This design was run with a modified .lib file in place of the original IHP SG13G2 PDK's. Gate delays, capacitances and power were changed (see the excerpt below), so these are not the results of the original IHP SG13G2. The PDK's .lef, .gds and wire RC files are unchanged.

## src/rtl/ecg_sample_capture.sv

```systemverilog
// ECG sample capture: synchronizes the divided sample tick, tags each ADC word with a
// sequence index and buffers it in a first-word-fall-through FIFO for the filter stage.
module ecg_sample_capture #(
    parameter int unsigned DATA_W = 12,
    parameter int unsigned DEPTH  = 8,
    parameter int unsigned IDX_W  = 16
) (
    input  logic                       clk,
    input  logic                       rst,
    input  logic                       switch,
    input  logic                       clk_d,
    input  logic [DATA_W-1:0]          adc_data,
    output logic [DATA_W-1:0]          sample_data,
    output logic [IDX_W-1:0]           sample_idx,
    output logic                       sample_valid,
    input  logic                       sample_ready,
    output logic [$clog2(DEPTH):0]     fifo_count,
    output logic                       overflow
);

    localparam int unsigned PTR_W = $clog2(DEPTH);
    localparam int unsigned CNT_W = $clog2(DEPTH) + 1;

    typedef enum logic [1:0] {StIdle, StArm, StRun} state_e;

    state_e             r_state;
    state_e             w_state_next;

    logic               r_sw_s1;
    logic               r_sw_s2;
    logic               r_ck_s1;
    logic               r_ck_s2;
    logic               r_ck_d3;

    logic [PTR_W-1:0]   r_wr_ptr;
    logic [PTR_W-1:0]   r_rd_ptr;
    logic [CNT_W-1:0]   r_count;
    logic [IDX_W-1:0]   r_idx;
    logic               r_ovf;
    logic [DATA_W-1:0]  r_last_data;
    logic [IDX_W-1:0]   r_last_idx;

    logic [DATA_W-1:0]  r_mem_data [DEPTH];
    logic [IDX_W-1:0]   r_mem_idx  [DEPTH];

    logic               w_tick;
    logic               w_sw;
    logic               w_arm_clear;
    logic               w_push_req;
    logic               w_full;
    logic               w_empty;
    logic               w_pop;
    logic               w_push;
    logic               w_drop;

    always_ff @(posedge clk) begin
        if (rst) begin
            r_sw_s1 <= 1'b0;
            r_sw_s2 <= 1'b0;
            r_ck_s1 <= 1'b0;
            r_ck_s2 <= 1'b0;
            r_ck_d3 <= 1'b0;
        end else begin
            r_sw_s1 <= switch;
            r_sw_s2 <= r_sw_s1;
            r_ck_s1 <= clk_d;
            r_ck_s2 <= r_ck_s1;
            r_ck_d3 <= r_ck_s2;
        end
    end

    assign w_tick = r_ck_s2 & ~r_ck_d3;
    assign w_sw   = r_sw_s2;

    // Dropping the enable wins over a coincident tick: nothing is pushed on the way out.
    always_comb begin
        w_state_next = r_state;
        w_arm_clear  = 1'b0;
        w_push_req   = 1'b0;
        case (r_state)
            StIdle: begin
                if (w_sw) begin
                    w_state_next = StArm;
                    w_arm_clear  = 1'b1;
                end
            end
            StArm: begin
                if (!w_sw) begin
                    w_state_next = StIdle;
                end else if (w_tick) begin
                    w_state_next = StRun;
                end
            end
            StRun: begin
                if (!w_sw) begin
                    w_state_next = StIdle;
                end else if (w_tick) begin
                    w_push_req = 1'b1;
                end
            end
            default: w_state_next = StIdle;
        endcase
    end

    assign w_full  = (r_count == CNT_W'(DEPTH));
    assign w_empty = (r_count == '0);
    assign w_pop   = sample_ready & ~w_empty;
    assign w_push  = w_push_req & (~w_full | w_pop);
    assign w_drop  = w_push_req & w_full & ~w_pop;

    always_ff @(posedge clk) begin
        if (rst) begin
            r_state     <= StIdle;
            r_wr_ptr    <= '0;
            r_rd_ptr    <= '0;
            r_count     <= '0;
            r_idx       <= '0;
            r_ovf       <= 1'b0;
            r_last_data <= '0;
            r_last_idx  <= '0;
        end else begin
            r_state <= w_state_next;
            if (w_push) begin
                r_wr_ptr <= r_wr_ptr + 1'b1;
            end
            if (w_pop) begin
                r_rd_ptr    <= r_rd_ptr + 1'b1;
                r_last_data <= r_mem_data[r_rd_ptr];
                r_last_idx  <= r_mem_idx[r_rd_ptr];
            end
            case ({w_push, w_pop})
                2'b10:   r_count <= r_count + 1'b1;
                2'b01:   r_count <= r_count - 1'b1;
                default: r_count <= r_count;
            endcase
            // A dropped sample still consumes an index so the gap is visible downstream.
            if (w_arm_clear) begin
                r_idx <= '0;
                r_ovf <= 1'b0;
            end else begin
                if (w_push_req) begin
                    r_idx <= r_idx + 1'b1;
                end
                if (w_drop) begin
                    r_ovf <= 1'b1;
                end
            end
        end
    end

    always_ff @(posedge clk) begin
        if (w_push) begin
            r_mem_data[r_wr_ptr] <= adc_data;
            r_mem_idx[r_wr_ptr]  <= r_idx;
        end
    end

    // When empty the last popped entry is shown so the outputs never glitch to stale slots.
    assign sample_valid = ~w_empty;
    assign sample_data  = w_empty ? r_last_data : r_mem_data[r_rd_ptr];
    assign sample_idx   = w_empty ? r_last_idx : r_mem_idx[r_rd_ptr];
    assign fifo_count   = r_count;
    assign overflow     = r_ovf;

endmodule

```

## config.mk

```make
export PLATFORM = ihp-sg13g2
export DESIGN_NAME = ecg_sample_capture
export DESIGN_NICKNAME = d
export VERILOG_FILES = /design/src/rtl/ecg_sample_capture.sv
export SDC_FILE = /design/constraint.sdc
export NUM_CORES = 1
export LEC_CHECK = 0
export ABC_AREA = 1
export BUFFER_PORTS_ARGS = -buffer_cell sg13g2_buf_2
export CAP_MARGIN = 10
export CORE_ASPECT_RATIO = 1.75
export CORE_MARGIN = 22
export CORE_UTILIZATION = 25
export DETAILED_ROUTE_END_ITERATION = 6
export LIB_FILES = /design/modified/sg13g2_stdcell_typ_1p20V_25C.lib
export PLACE_DENSITY = 0.43
export SLEW_MARGIN = 30
export SYNTH_ARGS = -nofsm -noshare
export SYNTH_HDL_FRONTEND = slang
export SYNTH_SLANG_ARGS = --single-unit
```

## constraint.sdc

```tcl
create_clock -name clk -period 1 [get_ports clk]
set_clock_uncertainty 0.1 [all_clocks]
set_input_delay 0.1 -clock clk [delete_from_list [all_inputs] [get_ports clk]]
set_output_delay 0.1 -clock clk [all_outputs]
set_load 0.02 [all_outputs]
```

## ihp-sg13g2_excerpts/config.mk

```make
# From ihp-sg13g2/config.mk (excerpt)
# The design's config.mk overrides what is set with ?=.
export DONT_USE_CELLS += \
sg13g2_lgcp_1 \
sg13g2_sighold \
sg13g2_slgcp_1 \
sg13g2_dfrbp_2
export MIN_ROUTING_LAYER    ?= Metal2
export MAX_ROUTING_LAYER    ?= Metal5
```

## ihp-sg13g2_excerpts/tech.lef

```lef
# From ihp-sg13g2/lef/sg13g2_tech.lef (excerpt)
LAYER Metal1
  TYPE ROUTING ;
  DIRECTION HORIZONTAL ;
  PITCH 0.42 ;
  WIDTH 0.16 ;
END Metal1
LAYER Metal2
  TYPE ROUTING ;
  DIRECTION VERTICAL ;
  PITCH 0.48 ;
  WIDTH 0.20 ;
END Metal2
LAYER Metal3
  TYPE ROUTING ;
  DIRECTION HORIZONTAL ;
  PITCH 0.42 ;
  WIDTH 0.20 ;
END Metal3
LAYER Metal4
  TYPE ROUTING ;
  DIRECTION VERTICAL ;
  PITCH 0.48 ;
  WIDTH 0.20 ;
END Metal4
LAYER Metal5
  TYPE ROUTING ;
  DIRECTION HORIZONTAL ;
  PITCH 0.42 ;
  WIDTH 0.20 ;
END Metal5
# From ihp-sg13g2/lef/sg13g2_stdcell.lef (excerpt)
SITE CoreSite
  CLASS CORE ;
  SIZE 0.48 BY 3.78 ;
END CoreSite
```

## ihp-sg13g2_excerpts/setRC.tcl

```tcl
# From ihp-sg13g2/setRC.tcl (excerpt)
# Resistance in kohm and capacitance in pF, per um of wire. Final timing uses extracted values instead.
set_layer_rc -layer Metal2 -resistance 2.53519E-03 -capacitance 1.69121E-04
set_layer_rc -layer Metal3 -resistance 1.54329E-03 -capacitance 1.82832E-04
set_layer_rc -layer Metal4 -resistance 6.31424E-04 -capacitance 1.66454E-04
set_layer_rc -layer Metal5 -resistance 6.84051E-04 -capacitance 8.57431E-05
set_wire_rc -signal -resistance 2.07259E-03 -capacitance 1.73072E-04
set_wire_rc -clock -resistance 2.48603E-03 -capacitance 1.44812E-04
```

## ihp-sg13g2_excerpts/modified/cells.lib

```liberty
/* modified .lib (not the original values) */
/* An excerpt, not the whole library; the values are the modified ones that the flow read. Cells:
   for some kinds of gate, the type with the most instances after synthesis of run 1. It also covers
   part of the worst setup path after layout of run 1. Some of that path's arcs have their delay
   table, with only the index points near the path's slews and loads. Further tables are examples,
   with their first few index points only. Everything else is left out. */
/* /design/modified/sg13g2_stdcell_typ_1p20V_25C.lib (modified) */
library (sg13g2_stdcell_typ_1p20V_25C) {
  delay_model : table_lookup;
  capacitive_load_unit (1,pf);
  leakage_power_unit : "1pW";
  time_unit : "1ns";
  voltage_unit : "1V";
  nom_voltage : 1.2;
  power_lut_template (POWER_7x7ds1) {
    variable_1 : input_transition_time;
    variable_2 : total_output_net_capacitance;
  }
  lu_table_template (TIMING_DELAY_7x7ds1) {
    variable_1 : input_net_transition;
    variable_2 : total_output_net_capacitance;
  }
  power_lut_template (passive_POWER_7x1ds1) {
    variable_1 : input_transition_time;
  }
  cell (sg13g2_a21oi_1) {
    area : 9.072;
    cell_leakage_power : 270.166;
    pin (Y) {
      direction : "output";
      function : "!((A1*A2)+B1)";
    }
    pin (A1) {
      direction : "input";
      capacitance : 0.00289336;
      rise_capacitance : 0.00286648;
      fall_capacitance : 0.00292024;
    }
    pin (A2) {
      direction : "input";
      capacitance : 0.00292751;
      rise_capacitance : 0.00297199;
      fall_capacitance : 0.00288303;
    }
    pin (B1) {
      direction : "input";
      capacitance : 0.00276316;
      rise_capacitance : 0.00283085;
      fall_capacitance : 0.00269548;
    }
  }
  cell (sg13g2_a21oi_2) {
    area : 14.5152;
    pin (Y) {
      direction : "output";
      function : "!((A1*A2)+B1)";
      timing () {
        related_pin : "A2";
        timing_sense : negative_unate;
        timing_type : combinational;
        cell_fall (TIMING_DELAY_7x7ds1) {
          index_1 ("0.0186, 0.0966, 0.174");
          index_2 ("0.001, 0.0468");
          values ( \
            "0.0228061, 0.077238", \
            "0.0384723, 0.0981747", \
            "0.0485165, 0.116245" \
          );
        }
      }
    }
    pin (A1) {
      direction : "input";
      capacitance : 0.00558052;
      rise_capacitance : 0.00552779;
      fall_capacitance : 0.00563324;
    }
    pin (A2) {
      direction : "input";
      capacitance : 0.00583707;
      rise_capacitance : 0.00592451;
      fall_capacitance : 0.00574963;
    }
    pin (B1) {
      direction : "input";
      capacitance : 0.00541451;
      rise_capacitance : 0.00555038;
      fall_capacitance : 0.00527862;
    }
  }
  cell (sg13g2_and3_1) {
    area : 12.7008;
    cell_leakage_power : 313.857;
    pin (X) {
      direction : "output";
      function : "(A*B*C)";
      timing () {
        related_pin : "A";
        timing_sense : positive_unate;
        timing_type : combinational;
        cell_rise (TIMING_DELAY_7x7ds1) {
          index_1 ("0.0186, 0.0966, 0.174");
          index_2 ("0.001, 0.0234, 0.039");
          values ( \
            "0.0629303, 0.115856, 0.14663", \
            "0.08519, 0.138473, 0.169448", \
            "0.101394, 0.155751, 0.186742" \
          );
        }
      }
    }
    pin (A) {
      direction : "input";
      capacitance : 0.00207929;
      rise_capacitance : 0.00207345;
      fall_capacitance : 0.00208512;
    }
    pin (B) {
      direction : "input";
      capacitance : 0.00206182;
      rise_capacitance : 0.00209635;
      fall_capacitance : 0.00202728;
    }
    pin (C) {
      direction : "input";
      capacitance : 0.00206843;
      rise_capacitance : 0.00211282;
      fall_capacitance : 0.00202405;
    }
  }
  cell (sg13g2_buf_1) {
    area : 7.2576;
    cell_leakage_power : 217.324;
    pin (X) {
      direction : "output";
      function : "A";
    }
    pin (A) {
      direction : "input";
      capacitance : 0.00176544;
      rise_capacitance : 0.00178833;
      fall_capacitance : 0.00174256;
    }
  }
  cell (sg13g2_buf_8) {
    area : 23.5872;
    pin (X) {
      direction : "output";
      function : "A";
      timing () {
        related_pin : "A";
        timing_sense : positive_unate;
        timing_type : combinational;
        cell_fall (TIMING_DELAY_7x7ds1) {
          index_1 ("0.0186, 0.0966");
          index_2 ("0.001, 0.1872");
          values ( \
            "0.0567367, 0.115726", \
            "0.0901782, 0.150256" \
          );
        }
      }
    }
    pin (A) {
      direction : "input";
      capacitance : 0.00668131;
      rise_capacitance : 0.0067929;
      fall_capacitance : 0.00656972;
    }
  }
  cell (sg13g2_dfrbpq_1) {
    area : 48.9888;
    cell_leakage_power : 724.933;
    pin (Q) {
      direction : "output";
      function : "IQ";
    }
    pin (CLK) {
      direction : "input";
      capacitance : 0.00213265;
      rise_capacitance : 0.0022864;
      fall_capacitance : 0.00195328;
      internal_power () {
        rise_power (passive_POWER_7x1ds1) {
          index_1 ("0.0186, 0.0966, 0.174");
          values ( \
            "0.00817463, 0.00788877, 0.00790831" \
          );
        }
      }
    }
    pin (D) {
      direction : "input";
      capacitance : 0.00109311;
      rise_capacitance : 0.00108534;
      fall_capacitance : 0.00110088;
    }
    pin (RESET_B) {
      direction : "input";
      capacitance : 0.00391673;
      rise_capacitance : 0.00392437;
      fall_capacitance : 0.00391035;
    }
    ff (IQ,IQN) {
      clear : "RESET_B'";
      clocked_on : "CLK";
      next_state : "D";
    }
  }
  cell (sg13g2_dfrbpq_2) {
    area : 50.8032;
    pin (Q) {
      direction : "output";
      function : "IQ";
      timing () {
        related_pin : "CLK";
        timing_sense : non_unate;
        timing_type : rising_edge;
        cell_fall (TIMING_DELAY_7x7ds1) {
          index_1 ("0.0186, 0.0966, 0.174");
          index_2 ("0.001, 0.0468");
          values ( \
            "0.133437, 0.183335", \
            "0.163498, 0.213339", \
            "0.18375, 0.233587" \
          );
        }
      }
    }
    pin (CLK) {
      direction : "input";
      capacitance : 0.00213988;
      rise_capacitance : 0.00229388;
      fall_capacitance : 0.0019602;
    }
    pin (D) {
      direction : "input";
      capacitance : 0.00109593;
      rise_capacitance : 0.00108826;
      fall_capacitance : 0.00110359;
    }
    pin (RESET_B) {
      direction : "input";
      capacitance : 0.00395065;
      rise_capacitance : 0.00395863;
      fall_capacitance : 0.00394401;
    }
    ff (IQ,IQN) {
      clear : "RESET_B'";
      clocked_on : "CLK";
      next_state : "D";
    }
  }
  cell (sg13g2_inv_1) {
    area : 5.4432;
    cell_leakage_power : 148.058;
    pin (Y) {
      direction : "output";
      function : "!(A)";
      timing () {
        related_pin : "A";
        timing_sense : negative_unate;
        timing_type : combinational;
        cell_rise (TIMING_DELAY_7x7ds1) {
          index_1 ("0.0186, 0.0966");
          index_2 ("0.001, 0.0234");
          values ( \
            "0.0150122, 0.0619747", \
            "0.0290784, 0.0929867" \
          );
        }
      }
    }
    pin (A) {
      direction : "input";
      capacitance : 0.00260938;
      rise_capacitance : 0.00265647;
      fall_capacitance : 0.0025623;
    }
  }
  cell (sg13g2_nand2_1) {
    area : 7.2576;
    cell_leakage_power : 194.177;
    pin (Y) {
      direction : "output";
      function : "!(A*B)";
      timing () {
        related_pin : "A";
        timing_sense : negative_unate;
        timing_type : combinational;
        cell_rise (TIMING_DELAY_7x7ds1) {
          index_1 ("0.0186, 0.0966, 0.174");
          index_2 ("0.001, 0.0234");
          values ( \
            "0.0118134, 0.0451674", \
            "0.0227269, 0.0673468", \
            "0.0281732, 0.0849202" \
          );
        }
      }
      internal_power () {
        related_pin : "B";
        rise_power (POWER_7x7ds1) {
          index_1 ("0.0186, 0.0966, 0.174");
          index_2 ("0.001, 0.0234");
          values ( \
            "0.00117007, 0.00125857", \
            "0.00107857, 0.00117692", \
            "0.00114835, 0.00113993" \
          );
        }
      }
    }
    pin (A) {
      direction : "input";
      capacitance : 0.00253962;
      rise_capacitance : 0.00257632;
      fall_capacitance : 0.00250291;
    }
    pin (B) {
      direction : "input";
      capacitance : 0.00262075;
      rise_capacitance : 0.00272451;
      fall_capacitance : 0.00251698;
    }
  }
  cell (sg13g2_nor2_1) {
    area : 7.2576;
    cell_leakage_power : 115.264;
    pin (Y) {
      direction : "output";
      function : "!(A+B)";
      timing () {
        related_pin : "A";
        timing_sense : negative_unate;
        timing_type : combinational;
        cell_rise (TIMING_DELAY_7x7ds1) {
          index_1 ("0.0186, 0.0966, 0.174");
          index_2 ("0.001, 0.0234");
          values ( \
            "0.0230713, 0.0951044", \
            "0.0360858, 0.112222", \
            "0.0431574, 0.127158" \
          );
        }
      }
    }
    pin (A) {
      direction : "input";
      capacitance : 0.00328393;
      rise_capacitance : 0.00325315;
      fall_capacitance : 0.00331471;
    }
    pin (B) {
      direction : "input";
      capacitance : 0.00315258;
      rise_capacitance : 0.00323219;
      fall_capacitance : 0.00307297;
    }
  }
  cell (sg13g2_o21ai_1) {
    area : 9.072;
    cell_leakage_power : 298.87;
    pin (Y) {
      direction : "output";
      function : "!((A1+A2)*B1)";
      timing () {
        related_pin : "A2";
        timing_sense : negative_unate;
        timing_type : combinational;
        cell_rise (TIMING_DELAY_7x7ds1) {
          index_1 ("0.0186, 0.0966, 0.174");
          index_2 ("0.001, 0.0234");
          values ( \
            "0.039769, 0.147128", \
            "0.0597702, 0.171355", \
            "0.0738086, 0.195021" \
          );
        }
      }
      internal_power () {
        related_pin : "B1";
        rise_power (POWER_7x7ds1) {
          index_1 ("0.0186, 0.0966");
          index_2 ("0.001, 0.0234, 0.039");
          values ( \
            "0.00108747, 0.00141724, 0.00141235", \
            "0.000988987, 0.00126568, 0.00129071" \
          );
        }
      }
    }
    pin (A1) {
      direction : "input";
      capacitance : 0.00276467;
      rise_capacitance : 0.00284063;
      fall_capacitance : 0.00268871;
    }
    pin (A2) {
      direction : "input";
      capacitance : 0.00273929;
      rise_capacitance : 0.00289258;
      fall_capacitance : 0.002586;
    }
    pin (B1) {
      direction : "input";
      capacitance : 0.0026319;
      rise_capacitance : 0.00270569;
      fall_capacitance : 0.0025581;
    }
  }
  cell (sg13g2_or3_1) {
    area : 12.7008;
    cell_leakage_power : 173.131;
    pin (X) {
      direction : "output";
      function : "(A+B+C)";
      timing () {
        related_pin : "A";
        timing_sense : positive_unate;
        timing_type : combinational;
        cell_rise (TIMING_DELAY_7x7ds1) {
          index_1 ("0.0186, 0.0966");
          index_2 ("0.001, 0.0234, 0.039");
          values ( \
            "0.0387338, 0.0793182, 0.105544", \
            "0.0632652, 0.104086, 0.130288" \
          );
        }
      }
    }
    pin (A) {
      direction : "input";
      capacitance : 0.00272394;
      rise_capacitance : 0.00273505;
      fall_capacitance : 0.00271284;
    }
    pin (B) {
      direction : "input";
      capacitance : 0.00265401;
      rise_capacitance : 0.0026926;
      fall_capacitance : 0.00261542;
    }
    pin (C) {
      direction : "input";
      capacitance : 0.00252323;
      rise_capacitance : 0.00262436;
      fall_capacitance : 0.00242212;
    }
  }
  cell (sg13g2_tiehi) {
    area : 7.2576;
    cell_leakage_power : 117.874;
    pin (L_HI) {
      direction : "output";
      function : "1";
    }
  }
  cell (sg13g2_xnor2_1) {
    area : 14.5152;
    cell_leakage_power : 253.197;
    pin (Y) {
      direction : "output";
      function : "!(A^B)";
      timing () {
        related_pin : "A";
        timing_sense : non_unate;
        timing_type : combinational;
        cell_rise (TIMING_DELAY_7x7ds1) {
          index_1 ("0.0186, 0.0966, 0.174");
          index_2 ("0.001, 0.0234, 0.039");
          values ( \
            "0.0288299, 0.0987999, 0.146464", \
            "0.043427, 0.115849, 0.163706", \
            "0.052495, 0.130575, 0.178845" \
          );
        }
      }
    }
    pin (A) {
      direction : "input";
      capacitance : 0.00528448;
      rise_capacitance : 0.00531568;
      fall_capacitance : 0.00525328;
    }
    pin (B) {
      direction : "input";
      capacitance : 0.00478301;
      rise_capacitance : 0.00480303;
      fall_capacitance : 0.00476299;
    }
  }
}
```

(results with the modified .lib)
# After elaboration in Yosys (flattened, before gate mapping)
# Memory sizes are Yosys's and may differ from the RTL's. A register that Yosys moved wholly into a read port is not among the register bits.
# Index checks and enable logic that the tools add are counted.
classes:
  n_eq_ne: 8
  n_addsub: 5
  bitwise_logic: 10
  mux: 19
  n_reduce_logical: 5
op_table:
  columns: ["cell", "count"]
  rows:
  - ["$add A16 B1 Y16 const B", 1]
  - ["$mux W16", 1]
  - ["$mux W12", 1]
  - ["$mux W3", 4]
  - ["$mux W2", 4]
  - ["$pmux W4 S2", 1]
  - ["$mux W1", 7]
  - ["$add A3 B1 Y3 const B", 2]
  - ["$pmux W2 S3", 1]
  - ["$and A1 B1 Y1", 5]
  - ["$add A4 B1 Y4 const B", 1]
  - ["$eq A2 B1 Y1 const B", 2]
  - ["$eq A2 B2 Y1 const B", 2]
  - ["$eq A4 B4 Y1 const B", 1]
  - ["$logic_not A4 Y1", 1]
  - ["$ne A2 B2 Y1 const B", 2]
  - ["$not A1 Y1", 4]
  - ["$sub A4 B1 Y4 const B", 1]
  - ["$ne A3 B3 Y1 const B", 1]
  - ["$reduce_and A3 Y1", 1]
  - ["$logic_not A2 Y1", 1]
  - ["$reduce_bool A2 Y1", 1]
  - ["$reduce_or A2 Y1", 1]
  - ["$or A1 B1 Y1", 1]
word_totals:
  in_bits: 17
  ramBits: 224
  ff_bits: 62
  n_memories: 2
mem_list:
  columns: ["memory", "words", "width", "rd", "rd_clocked_by_memory_dff", "wr", "line", "source"]
  rows:
  - ["r_mem_idx", 8, 16, 1, 1, 1, "44", "logic [IDX_W-1:0] r_mem_idx [DEPTH];"]
  - ["r_mem_data", 8, 12, 1, 1, 1, "43", "logic [DATA_W-1:0] r_mem_data [DEPTH];"]

# Depth between registers and ports, before layout
# Gate-level depths: netlist of run 1.
depth:
  depth_word: 8
  ltp_mapped: 13

# Least setup slack after synthesis of run 1
# Ideal clock, no wire load.
synth_timing:
  kind: "register to register"
  start: "reg r_count[1], in the netlist fifo_count[1]"
  end: "mem r_mem_idx[3][4]"
  path_slack_ns: 0.073
  arrival_time_ns: 0.731
  required_time_ns: 0.803
  stages_incl_launch_ff: 13
  path_buffers: 4
  cell_sequence: "dfrbpq_1 > nor2_1 > nand2_1 > or3_1 > nand2_1 > nor2b_1 > buf_8 > nand3_1 > buf_1 > buf_8 > buf_4 > nand2_1 > o21ai_1"
synth_via:
  elab_chain_cells: 7
synth_rtl:
  columns: ["element", "line", "source"]
  rows:
  - ["start, declared", "37", "logic [CNT_W-1:0] r_count;"]
  - ["start signal, assigned", "132", "2'b10: r_count <= r_count + 1'b1;"]
  - ["start signal, assigned", "133", "2'b01: r_count <= r_count - 1'b1;"]
  - ["start signal, assigned", "134", "default: r_count <= r_count;"]
  - ["$logic_not A4 Y1", "106", "assign w_empty = (r_count == '0);"]
  - ["$not A1 Y1", "107", "assign w_pop = sample_ready & ~w_empty;"]
  - ["$and A1 B1 Y1", "107", null]
  - ["$or A1 B1 Y1 (*)", "108", "assign w_push = w_push_req & (~w_full | w_pop);"]
  - ["$and A1 B1 Y1 (*)", "108", null]
  - ["$mux W1 (*)", "152", "if (w_push) begin"]
  - ["$mux W1 (implied by the code) (*)", "154", "r_mem_idx[r_wr_ptr] <= r_idx;"]
  - ["end, declared", "44", null]
# Mark *: on every way between the ends. The rest lies on a longest branch, timed or not.

# The excerpt's cells in the synthesized netlist of run 1
synth_cells_by_type:
  columns: ["cell_type", "count", "area_um2"]
  rows:
  - ["o21ai_1", 452, 4100.5]
  - ["dfrbpq_1", 289, 14157.8]
  - ["nand2_1", 255, 1850.7]
  - ["a21oi_1", 126, 1143.1]
  - ["nor2_1", 105, 762.0]
  - ["inv_1", 105, 571.5]
  - ["buf_1", 59, 428.2]
  - ["buf_8", 6, 141.5]
  - ["xnor2_1", 4, 58.1]
  - ["and3_1", 1, 12.7]
  - ["or3_1", 1, 12.7]
  - ["tiehi", 1, 7.3]
  - ["other types (13)", 133, 1330.0]
  - ["all cells", 1537, 24576.0]

# Worst setup path after layout of run 1, arc by arc
# With extracted wires. A load is pins plus wire; the timer also models wire resistance, so a delay can differ from the table's value at that load.
layout_path_start:
  kind: "register to output"
  launch_clk_at_ns: 0.2270
layout_path_arcs:
  columns: ["cell_type", "arc", "edge_in_out", "wire_delay_in_ns", "input_transition_ns", "fanout", "load_pF", "cell_delay_ns", "t_out_ns"]
  rows:
  - ["dfrbpq_2", "CLK->Q", "rise->fall", 0.0000, 0.0207, 3, 0.0183, 0.1529, 0.3799]
  - ["buf_8", "A->X", "fall->fall", 0.0003, 0.0326, 3, 0.0426, 0.0753, 0.4555]
  - ["buf_2", "A->X", "fall->fall", 0.0002, 0.0277, 1, 0.0142, 0.0747, 0.5304]
  - ["buf_16", "A->X", "fall->fall", 0.0002, 0.0306, 2, 0.0303, 0.0665, 0.5971]
  - ["buf_16", "A->X", "fall->fall", 0.0006, 0.0197, 7, 0.0338, 0.0624, 0.6601]
  - ["buf_8", "A->X", "fall->fall", 0.0010, 0.0199, 3, 0.0115, 0.0606, 0.7218]
  - ["buf_2", "A->X", "fall->fall", 0.0001, 0.0180, 2, 0.0097, 0.0652, 0.7871]
  - ["nor2_1", "A->Y", "fall->rise", 0.0001, 0.0247, 1, 0.0047, 0.0359, 0.8231]
  - ["o21ai_1", "A2->Y", "rise->fall", 0.0000, 0.0310, 1, 0.0038, 0.0375, 0.8606]
  - ["o21ai_1", "A2->Y", "fall->rise", 0.0000, 0.0305, 1, 0.0053, 0.0636, 0.9242]
  - ["buf_2", "A->X", "rise->rise", 0.0001, 0.0595, 2, 0.0268, 0.1035, 1.0278]
  - ["a21oi_2", "A2->Y", "rise->fall", 0.0012, 0.0583, 1, 0.0076, 0.0389, 1.0680]
  - ["buf_8", "A->X", "fall->fall", 0.0001, 0.0270, 1, 0.0236, 0.0674, 1.1355]
layout_path_end:
  arrival_time_ns: 1.1358
  required_time_ns: 0.8000
  path_slack_ns: -0.3358

(results with the modified .lib)
==> flow_summary.yaml, run 1 <==
run_status:
  status: "finished, violations left"
  violations: "setup timing"
die:
  die-height_um: 458.8
  start_util_pct: 25.21
  die-width_um: 281.0
  dieArea_mm2: 0.1289
  taps: 0
  core_mm2: 0.09750
  core.rowCount: 109
  pin_count: 51
hold_path:
  hold_path.startpoint: "adc_data[11]"
  hold_path_class: "input port to flop"
final_layout:
  fin_nets: 2185
  syn2layout_area_growth_pct: 33.62
  layout-drive-gt1-share_pct: 15.25
  stdcell_area_mm2: 0.03284
cts:
  cts-buffers-inserted: 46
  cts_tree: "done"
  clk_pin_slew_ns: 0.02
  h-tree-depth: 3
  cts_sinks: 289
  clk_latency_ns: 0.23
  clockBufferDepth: 3
  cts_root_buffer: "buf_16"
worst_setup_path:
  worstPathRequired_ns: 0.80
  worstPathArrival_ns: 1.14
  critPathKind: "flop to output pin"
  critPathLaunchType: "flop"
  crit_path_max_fanout: 7
  end_kind: "output pin"
power:
  comb_power_share_pct: 22.9
  netSwitchingFraction_pct: 24.47
  finalPower_mw: 29.06
  leakagePower_nw: 8460
  p_int_mw: 21.94
  pwr-share-clk_pct: 34.2
  p_switching_mw: 7.112
  p_per_area_mw_per_mm2: 884.9
  ir_worst_vdd_mv: 34.57
  sequentialPowerShare_pct: 42.9
timing:
  slew_headroom_pct: 89.86
  period_share_pct: 133.6
  fmax_mhz: 748.6
  rsz0062_at_grt: "true"
  fin_crit_ns: 1.336
  setup_viol: 51
  maxSlewViolCount: 0
  worst_pin_slew_ns: 0.2543
  fanout_violations: 0
  hold_slack_ns: 0.04390
  hold_viol: 0
  fin_ws_ns: -0.3359
  tns_ns: -8.638
synthesis:
  synth-main-ff-cell: "dfrbpq_1"
  synth_cells: 1537
  syn_avg_cell_area_um2: 15.99
  synth_area_mm2: 0.02458
  synth.most_common_cell: "o21ai_1"
  synth-seq-cells: 289
  yosys-top-cells-area: "dfrbpq_1, o21ai_1, nand2_1"
  synth_top_cell_by_area: "dfrbpq_1"
  synth-warning-count: 1
  seq_area_frac_synth_pct: 57.61
  synth.top_cell.area_share_pct: 57.61
  ys_top_cells_by_count: "o21ai_1, dfrbpq_1, nand2_1"
  yosysUniqueCellTypes: 25
grt:
  gr-usage-metal2_pct: 16.10
  gr-total-overflow: 0
  grt_max_degree: 9
  grt_pass1_wl_um: 83180
  grt_pass1_vias: 11481
  top_usage_layer: "Metal2"
  grt_use_metal3_pct: 7.469
  metal4_usage_pct: 0
  grt.total_usage_pct: 5.647
  antenna_found_initial: 0
place:
  gp_congestion: 0.4865
  dp_hpwl_um: 42810
  place_ws_ns: -0.2491
  placed_area_mm2: 0.02842
  portBuffers: 50
detailed_routing:
  drt_wl_total_um: 55730
  antenna_left: 0
  num_vias: 11790
  first_pass_iters: 4
  initialDrtViolationCount: 460
  drc: 0
  routedWlPerCell_um: 25.66
  routed_via_density: 5.428
job:
  cap_violations: 0
-- worst paths after layout --
path | slack [ns] | cells after the start | endpoint
worst min register to register | 0.09 | 1 | r_sw_s2
worst min-delay path | 0.04 | 3 | r_mem_data[3][11]
worst max register to register | -0.12 | 12 | r_last_data[8]
worst max-delay path | -0.34 | 12 | sample_data[6]
-- worst max-delay path, stage by stage, from the launching register on --
cell      delay, ns
dfrbpq_2       0.15
buf_8          0.08
buf_2          0.07
buf_16         0.07
buf_16         0.06
buf_8          0.06
buf_2          0.07
nor2_1         0.04
o21ai_1        0.04
o21ai_1        0.06
buf_2          0.10
a21oi_2        0.04
buf_8          0.07
-- metal layers --
layer   up-vias  share of wire [%]  routed length, um
Metal3      132                 37              20620
Metal2     5314                 61              34250
Metal4        0                1.5                861
Metal1     6344                  -                  -
Metal5        -                  0                  0
-- logic make-up after synthesis --
group / after synthesis / share of synthesized area, %
buffers and inverters: 224 / 7.021
other: 1 / 0.02953
DFF: 289 / 57.61
and+or+nand+nor: 440 / 13.71
xor gates and xnor gates: 5 / 0.2953
AOI/OAI and AO/OA: 578 / 21.34
-- registers in the layout, indices dropped and copies added, names as in the netlist, named ones only --
signal	cells
r_last_data	12
r_sw_s2	1
r_sw_s1	1
r_last_idx	16
fifo_count	4
r_mem_data	96
r_ck_s2	1
r_ck_d3	1
r_idx	16
r_state	2
overflow	1
r_mem_idx	128
r_ck_s1	1
r_rd_ptr	3
r_wr_ptr	3
-- cells in the final DEF (no fill, tap or decap), types with 14 or more instances in the layout --
cell      instances
inv_1           100
dfrbpq_1        286
buf_2           135
o21ai_1         452
nor2_1          103
nor2b_1          38
nor3_1           16
a21oi_1         121
nand2_1         241
tiehi           289
buf_4            48
buf_16           61
buf_1           156
nand2_2          14
buf_8            47
-- metrics by stage --
stage                     util [%]  std cells
after floorplan                  -       1825
after global placement       29.14       2059
after detailed placement     29.14       2059
after CTS                    32.55       2140
after global routing         33.68       2171
final                        33.68       2172
-- power groups by stage --
stage | clock, mW | sequential [mW] | combinational, mW
6_report | 9.93 | 12.5 | 6.65
2_1_floorplan | 0 | 12.5 | 3.02
3_3_place_gp | 0 | 12.5 | 5.47
3_5_place_dp | 0 | 12.6 | 5.50
4_1_cts | 10.1 | 12.5 | 6.47
5_1_grt | 10.6 | 12.5 | 7.40
-- what timing repair did --
item                                   CTS  global route
endpoints found under the hold margin   74             1
setup endpoints to repair              191           175
hold buffers                            13             1
resized for setup                      106           139
pin swaps                               18            21
setup buffers                           20            30
-- layout make-up --
cell class                      count  area [um^2]
Fill cell                        6470        64660
Inverter                          109        627.8
Clock buffer                       51         2277
Tie cell                          289         2097
Antenna cell                        1        5.443
Timing Repair Buffer              410         4879
Sequential cell                   289        14160
Multi-Input combinational cell   1023         8789
Power figures use the tool's default switching activity.
==> run 2, diff against run 1 <==
--- a/config.mk
+++ b/config.mk
@@ -5,7 +5,7 @@
 export SDC_FILE = /design/constraint.sdc
 export NUM_CORES = 1
 export LEC_CHECK = 0
-export ABC_AREA = 1
+export ABC_AREA = 0
 export BUFFER_PORTS_ARGS = -buffer_cell sg13g2_buf_2
 export CAP_MARGIN = 10
 export CORE_ASPECT_RATIO = 1.75
(results with the modified .lib)
==> flow_summary.yaml, run 2 <==
cts:
  clockBufferDepth: 3
  clk_pin_slew_ns: 0.02
  cts-buffers-inserted: 46
  cts_tree: "done"
  clk_latency_ns: 0.23
  cts_sinks: 289
  cts_root_buffer: "buf_16"
  h-tree-depth: 3
synthesis:
  ys_top_cells_by_count: "dfrbpq_1, mux2_1, nor2_1"
  synth.most_common_cell: "dfrbpq_1"
  yosys-top-cells-area: "dfrbpq_1, mux2_1, mux4_1"
  synth-seq-cells: 289
  synth_area_mm2: 0.02467
  syn_avg_cell_area_um2: 26.02
  synth_cells: 948
  seq_area_frac_synth_pct: 57.39
  yosysUniqueCellTypes: 32
  synth-warning-count: 1
  synth.top_cell.area_share_pct: 57.39
  synth-main-ff-cell: "dfrbpq_1"
  synth_top_cell_by_area: "dfrbpq_1"
place:
  gp_congestion: 0.4873
  dp_hpwl_um: 36460
  portBuffers: 50
  place_ws_ns: -0.1757
final_layout:
  fillers: 6016
  n_antenna_cell: 0
  fin_nets: 1520
  top_regs: "r_mem_idx (128), r_mem_data (96)"
  multi_input_area_mm2: 0.009279
  layout-drive-gt1-share_pct: 18.46
  syn2layout_area_growth_pct: 37.71
  regMostFlops: "r_mem_idx"
  largest_reg_flops: 128
  final_cell_mix: "tiehi, dfrbpq_1, mux2_1"
  regArea_mm2: 0.01417
  final_common_cell: "tiehi"
grt:
  grt_max_degree: 9
  gr-total-overflow: 0
  antenna_found_initial: 0
  grt_pass1_vias: 9124
  grt.total_usage_pct: 5.068
  grt_pass1_wl_um: 72680
worst_setup_path:
  critical_path.top_delay_family: "multiplexers"
  slowest_delay_ns: 0.18
  crit_path_max_fanout: 7
  regToRegSetupSlack_ns: -0.11
  end_kind: "output pin"
  r2r_cells: 8
  worstPathRequired_ns: 0.80
  worstPathCellList: "buf_16 -> buf_2 -> mux4_1 -> mux2_2 -> mux2_1 -> buf_8"
  worstPathArrival_ns: 1.00
  cp.depth: 6
  critPathLaunchType: "flop"
  regToRegStartpoint: "r_ck_s2"
  rr_endpoint: "r_mem_data[0][0]"
  worst-path-buf-inv: 3
  critPathKind: "flop to output pin"
  cpMaxStageDelayCell: "dfrbpq_2"
timing:
  fanout_violations: 0
  slew_headroom_pct: 86.16
  hold_viol: 0
  fmax_mhz: 830.5
  fin_ws_ns: -0.2041
  rsz0062_at_grt: "true"
  worst_pin_slew_ns: 0.3470
  setup_viol: 252
  maxSlewViolCount: 0
  period_share_pct: 120.4
  fin_crit_ns: 1.204
detailed_routing:
  first_pass_iters: 4
  num_vias: 8279
  drc: 0
  antenna_left: 0
  initialDrtViolationCount: 426
  routedWlPerCell_um: 32.85
  drt_wl_total_um: 49470
  routed_via_density: 5.497
die:
  taps: 0
  core_mm2: 0.09770
  die-width_um: 281.5
  core.rowCount: 109
  pin_count: 51
  die-height_um: 459.6
  start_util_pct: 25.25
  dieArea_mm2: 0.1294
hold_path:
  min_path_cells: 3
  hold_path.startpoint: "rst"
  hold_path_class: "input port to flop"
power:
  leakagePower_nw: 8582
  finalPower_mw: 22.12
  p_per_area_mw_per_mm2: 651.1
  ir_worst_vdd_mv: 6.149
job:
  cap_violations: 0
run_status:
  violations: "setup timing"
  status: "finished, violations left"
-- run 2: how the worst max path moves through the flow --
stage	startpoint	end	slack (ns)
after floorplan	r_state[1]	r_mem_idx[0][2]	-0.07
after global placement	flop	sample_idx[7]	-0.17
after detailed placement	flop	sample_idx[1]	-0.18
after CTS	flop	sample_idx[10]	-0.29
after global routing	flop	sample_idx[14]	-0.33
final	flop	sample_idx[13]	-0.20
-- run 2: area by class of cell --
class	count	share of cell area, %
timing repair buffer	317	17.98
sequential	289	41.70
multi-input combinational	552	27.31
clock buffer	51	6.702
tie	289	6.174
inverter	8	0.1335
-- run 2: cell families after synthesis --
| logic type | share of synthesized area, % |
|---|---|
| xor+xnor | 1.236 |
| flops | 57.39 |
| other cells | 0.02942 |
| compound gates | 1.780 |
| simple gates | 5.163 |
| mux | 29.24 |
| buf+inv | 5.163 |
-- run 2: per-layer routing --
metal	track usage, %	wire, um
Metal5	0	0
Metal2	13.66	29270
Metal3	7.260	19890
Metal4	0.06985	320
-- run 2: power breakdown --
part           total (mW)  switching, mW  internal [mW]
Clock                9.93           3.14           6.78
Sequential           11.7         0.0378           11.7
Combinational       0.468          0.249          0.219
-- run 2: what timing repair did --
action / CTS / global route
hold endpoints to repair: 100 / 0
setup endpoints to repair: 285 / 288
pin swaps: 10 / 8
setup buffers: 35 / 30
hold buffers: 16 / 0
resized for setup: 285 / 78
-- run 2: through the flow --
step                hold slack, ns  utilization, %  TNS, ns  cell area, um^2  cells
floorplan                  0.05641               -   -5.537            27010   1236
global placement           0.08039           28.22   -28.16            27570   1382
detailed placement         0.08209           28.22   -29.50            27570   1382
CTS                      0.0007280           34.02   -18.58            33240   1484
global route               0.01692           34.78   -39.70            33970   1506
finish                     0.04509           34.78   -20.32            33970   1506
-- run 2: tightest hold or removal path, delay by kind of cell --
family,cells,cell delay [ns]
AND/OR/NAND/NOR,1,0.03
buffers and inverters,2,0.22
==> run 3, diff against run 2 <==
--- a/config.mk
+++ b/config.mk
@@ -6,15 +6,16 @@
 export NUM_CORES = 1
 export LEC_CHECK = 0
 export ABC_AREA = 0
-export BUFFER_PORTS_ARGS = -buffer_cell sg13g2_buf_2
 export CAP_MARGIN = 10
 export CORE_ASPECT_RATIO = 1.75
 export CORE_MARGIN = 22
 export CORE_UTILIZATION = 25
 export DETAILED_ROUTE_END_ITERATION = 6
+export DONT_BUFFER_PORTS = 1
 export LIB_FILES = /design/modified/sg13g2_stdcell_typ_1p20V_25C.lib
-export PLACE_DENSITY = 0.43
+export PLACE_DENSITY = 0.42
 export SLEW_MARGIN = 30
 export SYNTH_ARGS = -nofsm -noshare
 export SYNTH_HDL_FRONTEND = slang
 export SYNTH_SLANG_ARGS = --single-unit
+export TNS_END_PERCENT = 1
(results with the modified .lib)
==> flow_summary.yaml, run 3 (synthesis gave the netlist of run 2 again) <==
die:
  taps: 0
  start_util_pct: 25.25
  die-width_um: 281.5
  pin_count: 51
  die-height_um: 459.6
  core.rowCount: 109
  core_mm2: 0.09770
  dieArea_mm2: 0.1294
cts:
  clk_latency_ns: 0.23
  cts_root_buffer: "buf_16"
  cts_tree: "done"
  cts-buffers-inserted: 46
  h-tree-depth: 3
  cts_sinks: 289
  clockBufferDepth: 3
  clk_pin_slew_ns: 0.02
final_layout:
  largest_reg_flops: 128
  fin_nets: 1408
  final_cell_mix: "tiehi, dfrbpq_1, mux2_1"
  top_regs: "r_mem_idx (128), r_mem_data (96)"
  final_common_cell: "tiehi"
  regArea_mm2: 0.01416
  fillers: 6240
  layout-drive-gt1-share_pct: 15.35
  syn2layout_area_growth_pct: 23.64
  n_antenna_cell: 0
  multi_input_area_mm2: 0.009310
  regMostFlops: "r_mem_idx"
detailed_routing:
  antenna_left: 0
  wl_metal4_um: 154
  drt-metal2-wl_um: 29230
  first_pass_iters: 4
  num_vias: 7926
  initialDrtViolationCount: 290
  wl_metal3_um: 20140
  drc: 0
  drt_wl_total_um: 49520
  routedWlPerCell_um: 35.53
  routed_via_density: 5.686
power:
  comb_power_share_pct: 1.9
  sequentialPowerShare_pct: 53.1
  p_int_mw: 18.65
  netSwitchingFraction_pct: 15.42
  p_per_area_mw_per_mm2: 723.4
  leakagePower_nw: 8837
  pwr-share-clk_pct: 44.9
  p_switching_mw: 3.402
  ir_worst_vdd_mv: 8.312
timing:
  maxSlewViolCount: 0
  slew_headroom_pct: 86.84
  rsz0062_at_grt: "true"
  fin_ws_ns: -0.1928
  setup_viol: 233
  fmax_mhz: 838.3
  worst_pin_slew_ns: 0.3300
  fanout_violations: 0
  tns_ns: -20.00
  hold_viol: 6
  fin_crit_ns: 1.193
  period_share_pct: 119.3
  hold_slack_ns: -0.1312
grt:
  grt_max_degree: 17
  grt.total_usage_pct: 5.059
  grt_pass1_vias: 8866
  antenna_found_initial: 0
  gr-total-overflow: 0
  grt_pass1_wl_um: 72060
worst_setup_path:
  worst-path-buf-inv: 1
  worstPathArrival_ns: 1.22
  critical_path.top_delay_family: "simple AND/OR/NAND/NOR gates"
  critPathLaunchType: "flop"
  cpMaxStageDelayCell: "nor3_2"
  end_kind: "flop"
  worstPathRequired_ns: 1.03
  slowest_delay_ns: 0.26
  crit_path_max_fanout: 8
  worstPathCellList: "nand3b_1 -> or2_1 -> or3_2 -> nor3_2 -> buf_2 -> mux2_1"
  critPathKind: "flop to flop"
place:
  gp_congestion: 0.4838
  portBuffers: 0
  dp_hpwl_um: 36700
job:
  cap_violations: 0
hold_path:
  hold_path_class: "input port to flop"
run_status:
  status: "finished, violations left"
  violations: "hold timing, setup timing"
==> run 3: cell count changes in the layout (fill, tap and decap cells not counted) <==
cell / change
buf_1: -28
buf_16: -55
buf_2: +3
buf_4: +8
buf_8: -40
dfrbpq_1: +2
dfrbpq_2: -2
mux2_1: -24
mux2_2: +24
nor4_1: +1
nor4_2: -1
or2_1: +1
or2_2: -1
==> run 3: cell type report <==
cell class,count,share of cell area (%)
sequential,289,46.43
multi-input combinational,552,30.52
timing repair buffer,205,8.559
clock buffer,51,7.465
tie,289,6.876
inverter,8,0.1487
==> run 3: what timing repair did <==
action / in CTS / in global routing
hold buffers: 16 / 1
resized for setup: 145 / 32
hold endpoints to repair: 119 / 8
pin swaps: 4 / 1
setup buffers: 1 / 1
endpoints found under the setup margin: 285 / 312
==> run 3: power groups by stage <==
stage,registers (mW),logic [mW],clock network [mW]
2_1_floorplan,11.8,0.298,0
3_3_place_gp,11.8,0.318,0
3_5_place_dp,11.8,0.318,0
4_1_cts,11.7,0.412,10.1
5_1_grt,11.7,0.492,10.6
6_report,11.7,0.428,9.91
==> run 3: routing by layer <==
layer	share of wire (%)	GRT usage [%]
Metal5	0	0
Metal4	0.31	0
Metal3	41	7.324
Metal2	59	13.61
==> run 3: final timing paths <==
kind                              startpoint  cells past startpoint  slack [ns]              end
worst max-delay path                 r_ck_d3                      6       -0.19  r_mem_idx[2][7]
worst min-delay path            sample_ready                      2       -0.13    fifo_count[0]
worst max register to register       r_ck_d3                      6       -0.19  r_mem_idx[2][7]
worst min register to register       r_ck_s1                      1        0.10          r_ck_s2
==> run 3: worst register-to-register path: stages (launching register included) <==
cell and delay (ns):
dfrbpq_1 0.13, nand3b_1 0.06, or2_1 0.07, or3_2 0.14, nor3_2 0.26, buf_2 0.21, mux2_1 0.12
==> run 3: per-stage QoR <==
step / utilization (%) / total power [mW] / setup slack, ns / std cells / area (um^2)
floorplan: - / 12.09 / -0.06677 / 1236 / 26980
global placement: 27.65 / 12.12 / -0.2214 / 1322 / 27010
detailed placement: 27.65 / 12.12 / -0.2161 / 1322 / 27010
CTS: 31.01 / 22.26 / -0.2550 / 1390 / 30300
global route: 31.22 / 22.78 / -0.2943 / 1394 / 30500
finish: 31.22 / 22.06 / -0.1928 / 1394 / 30500
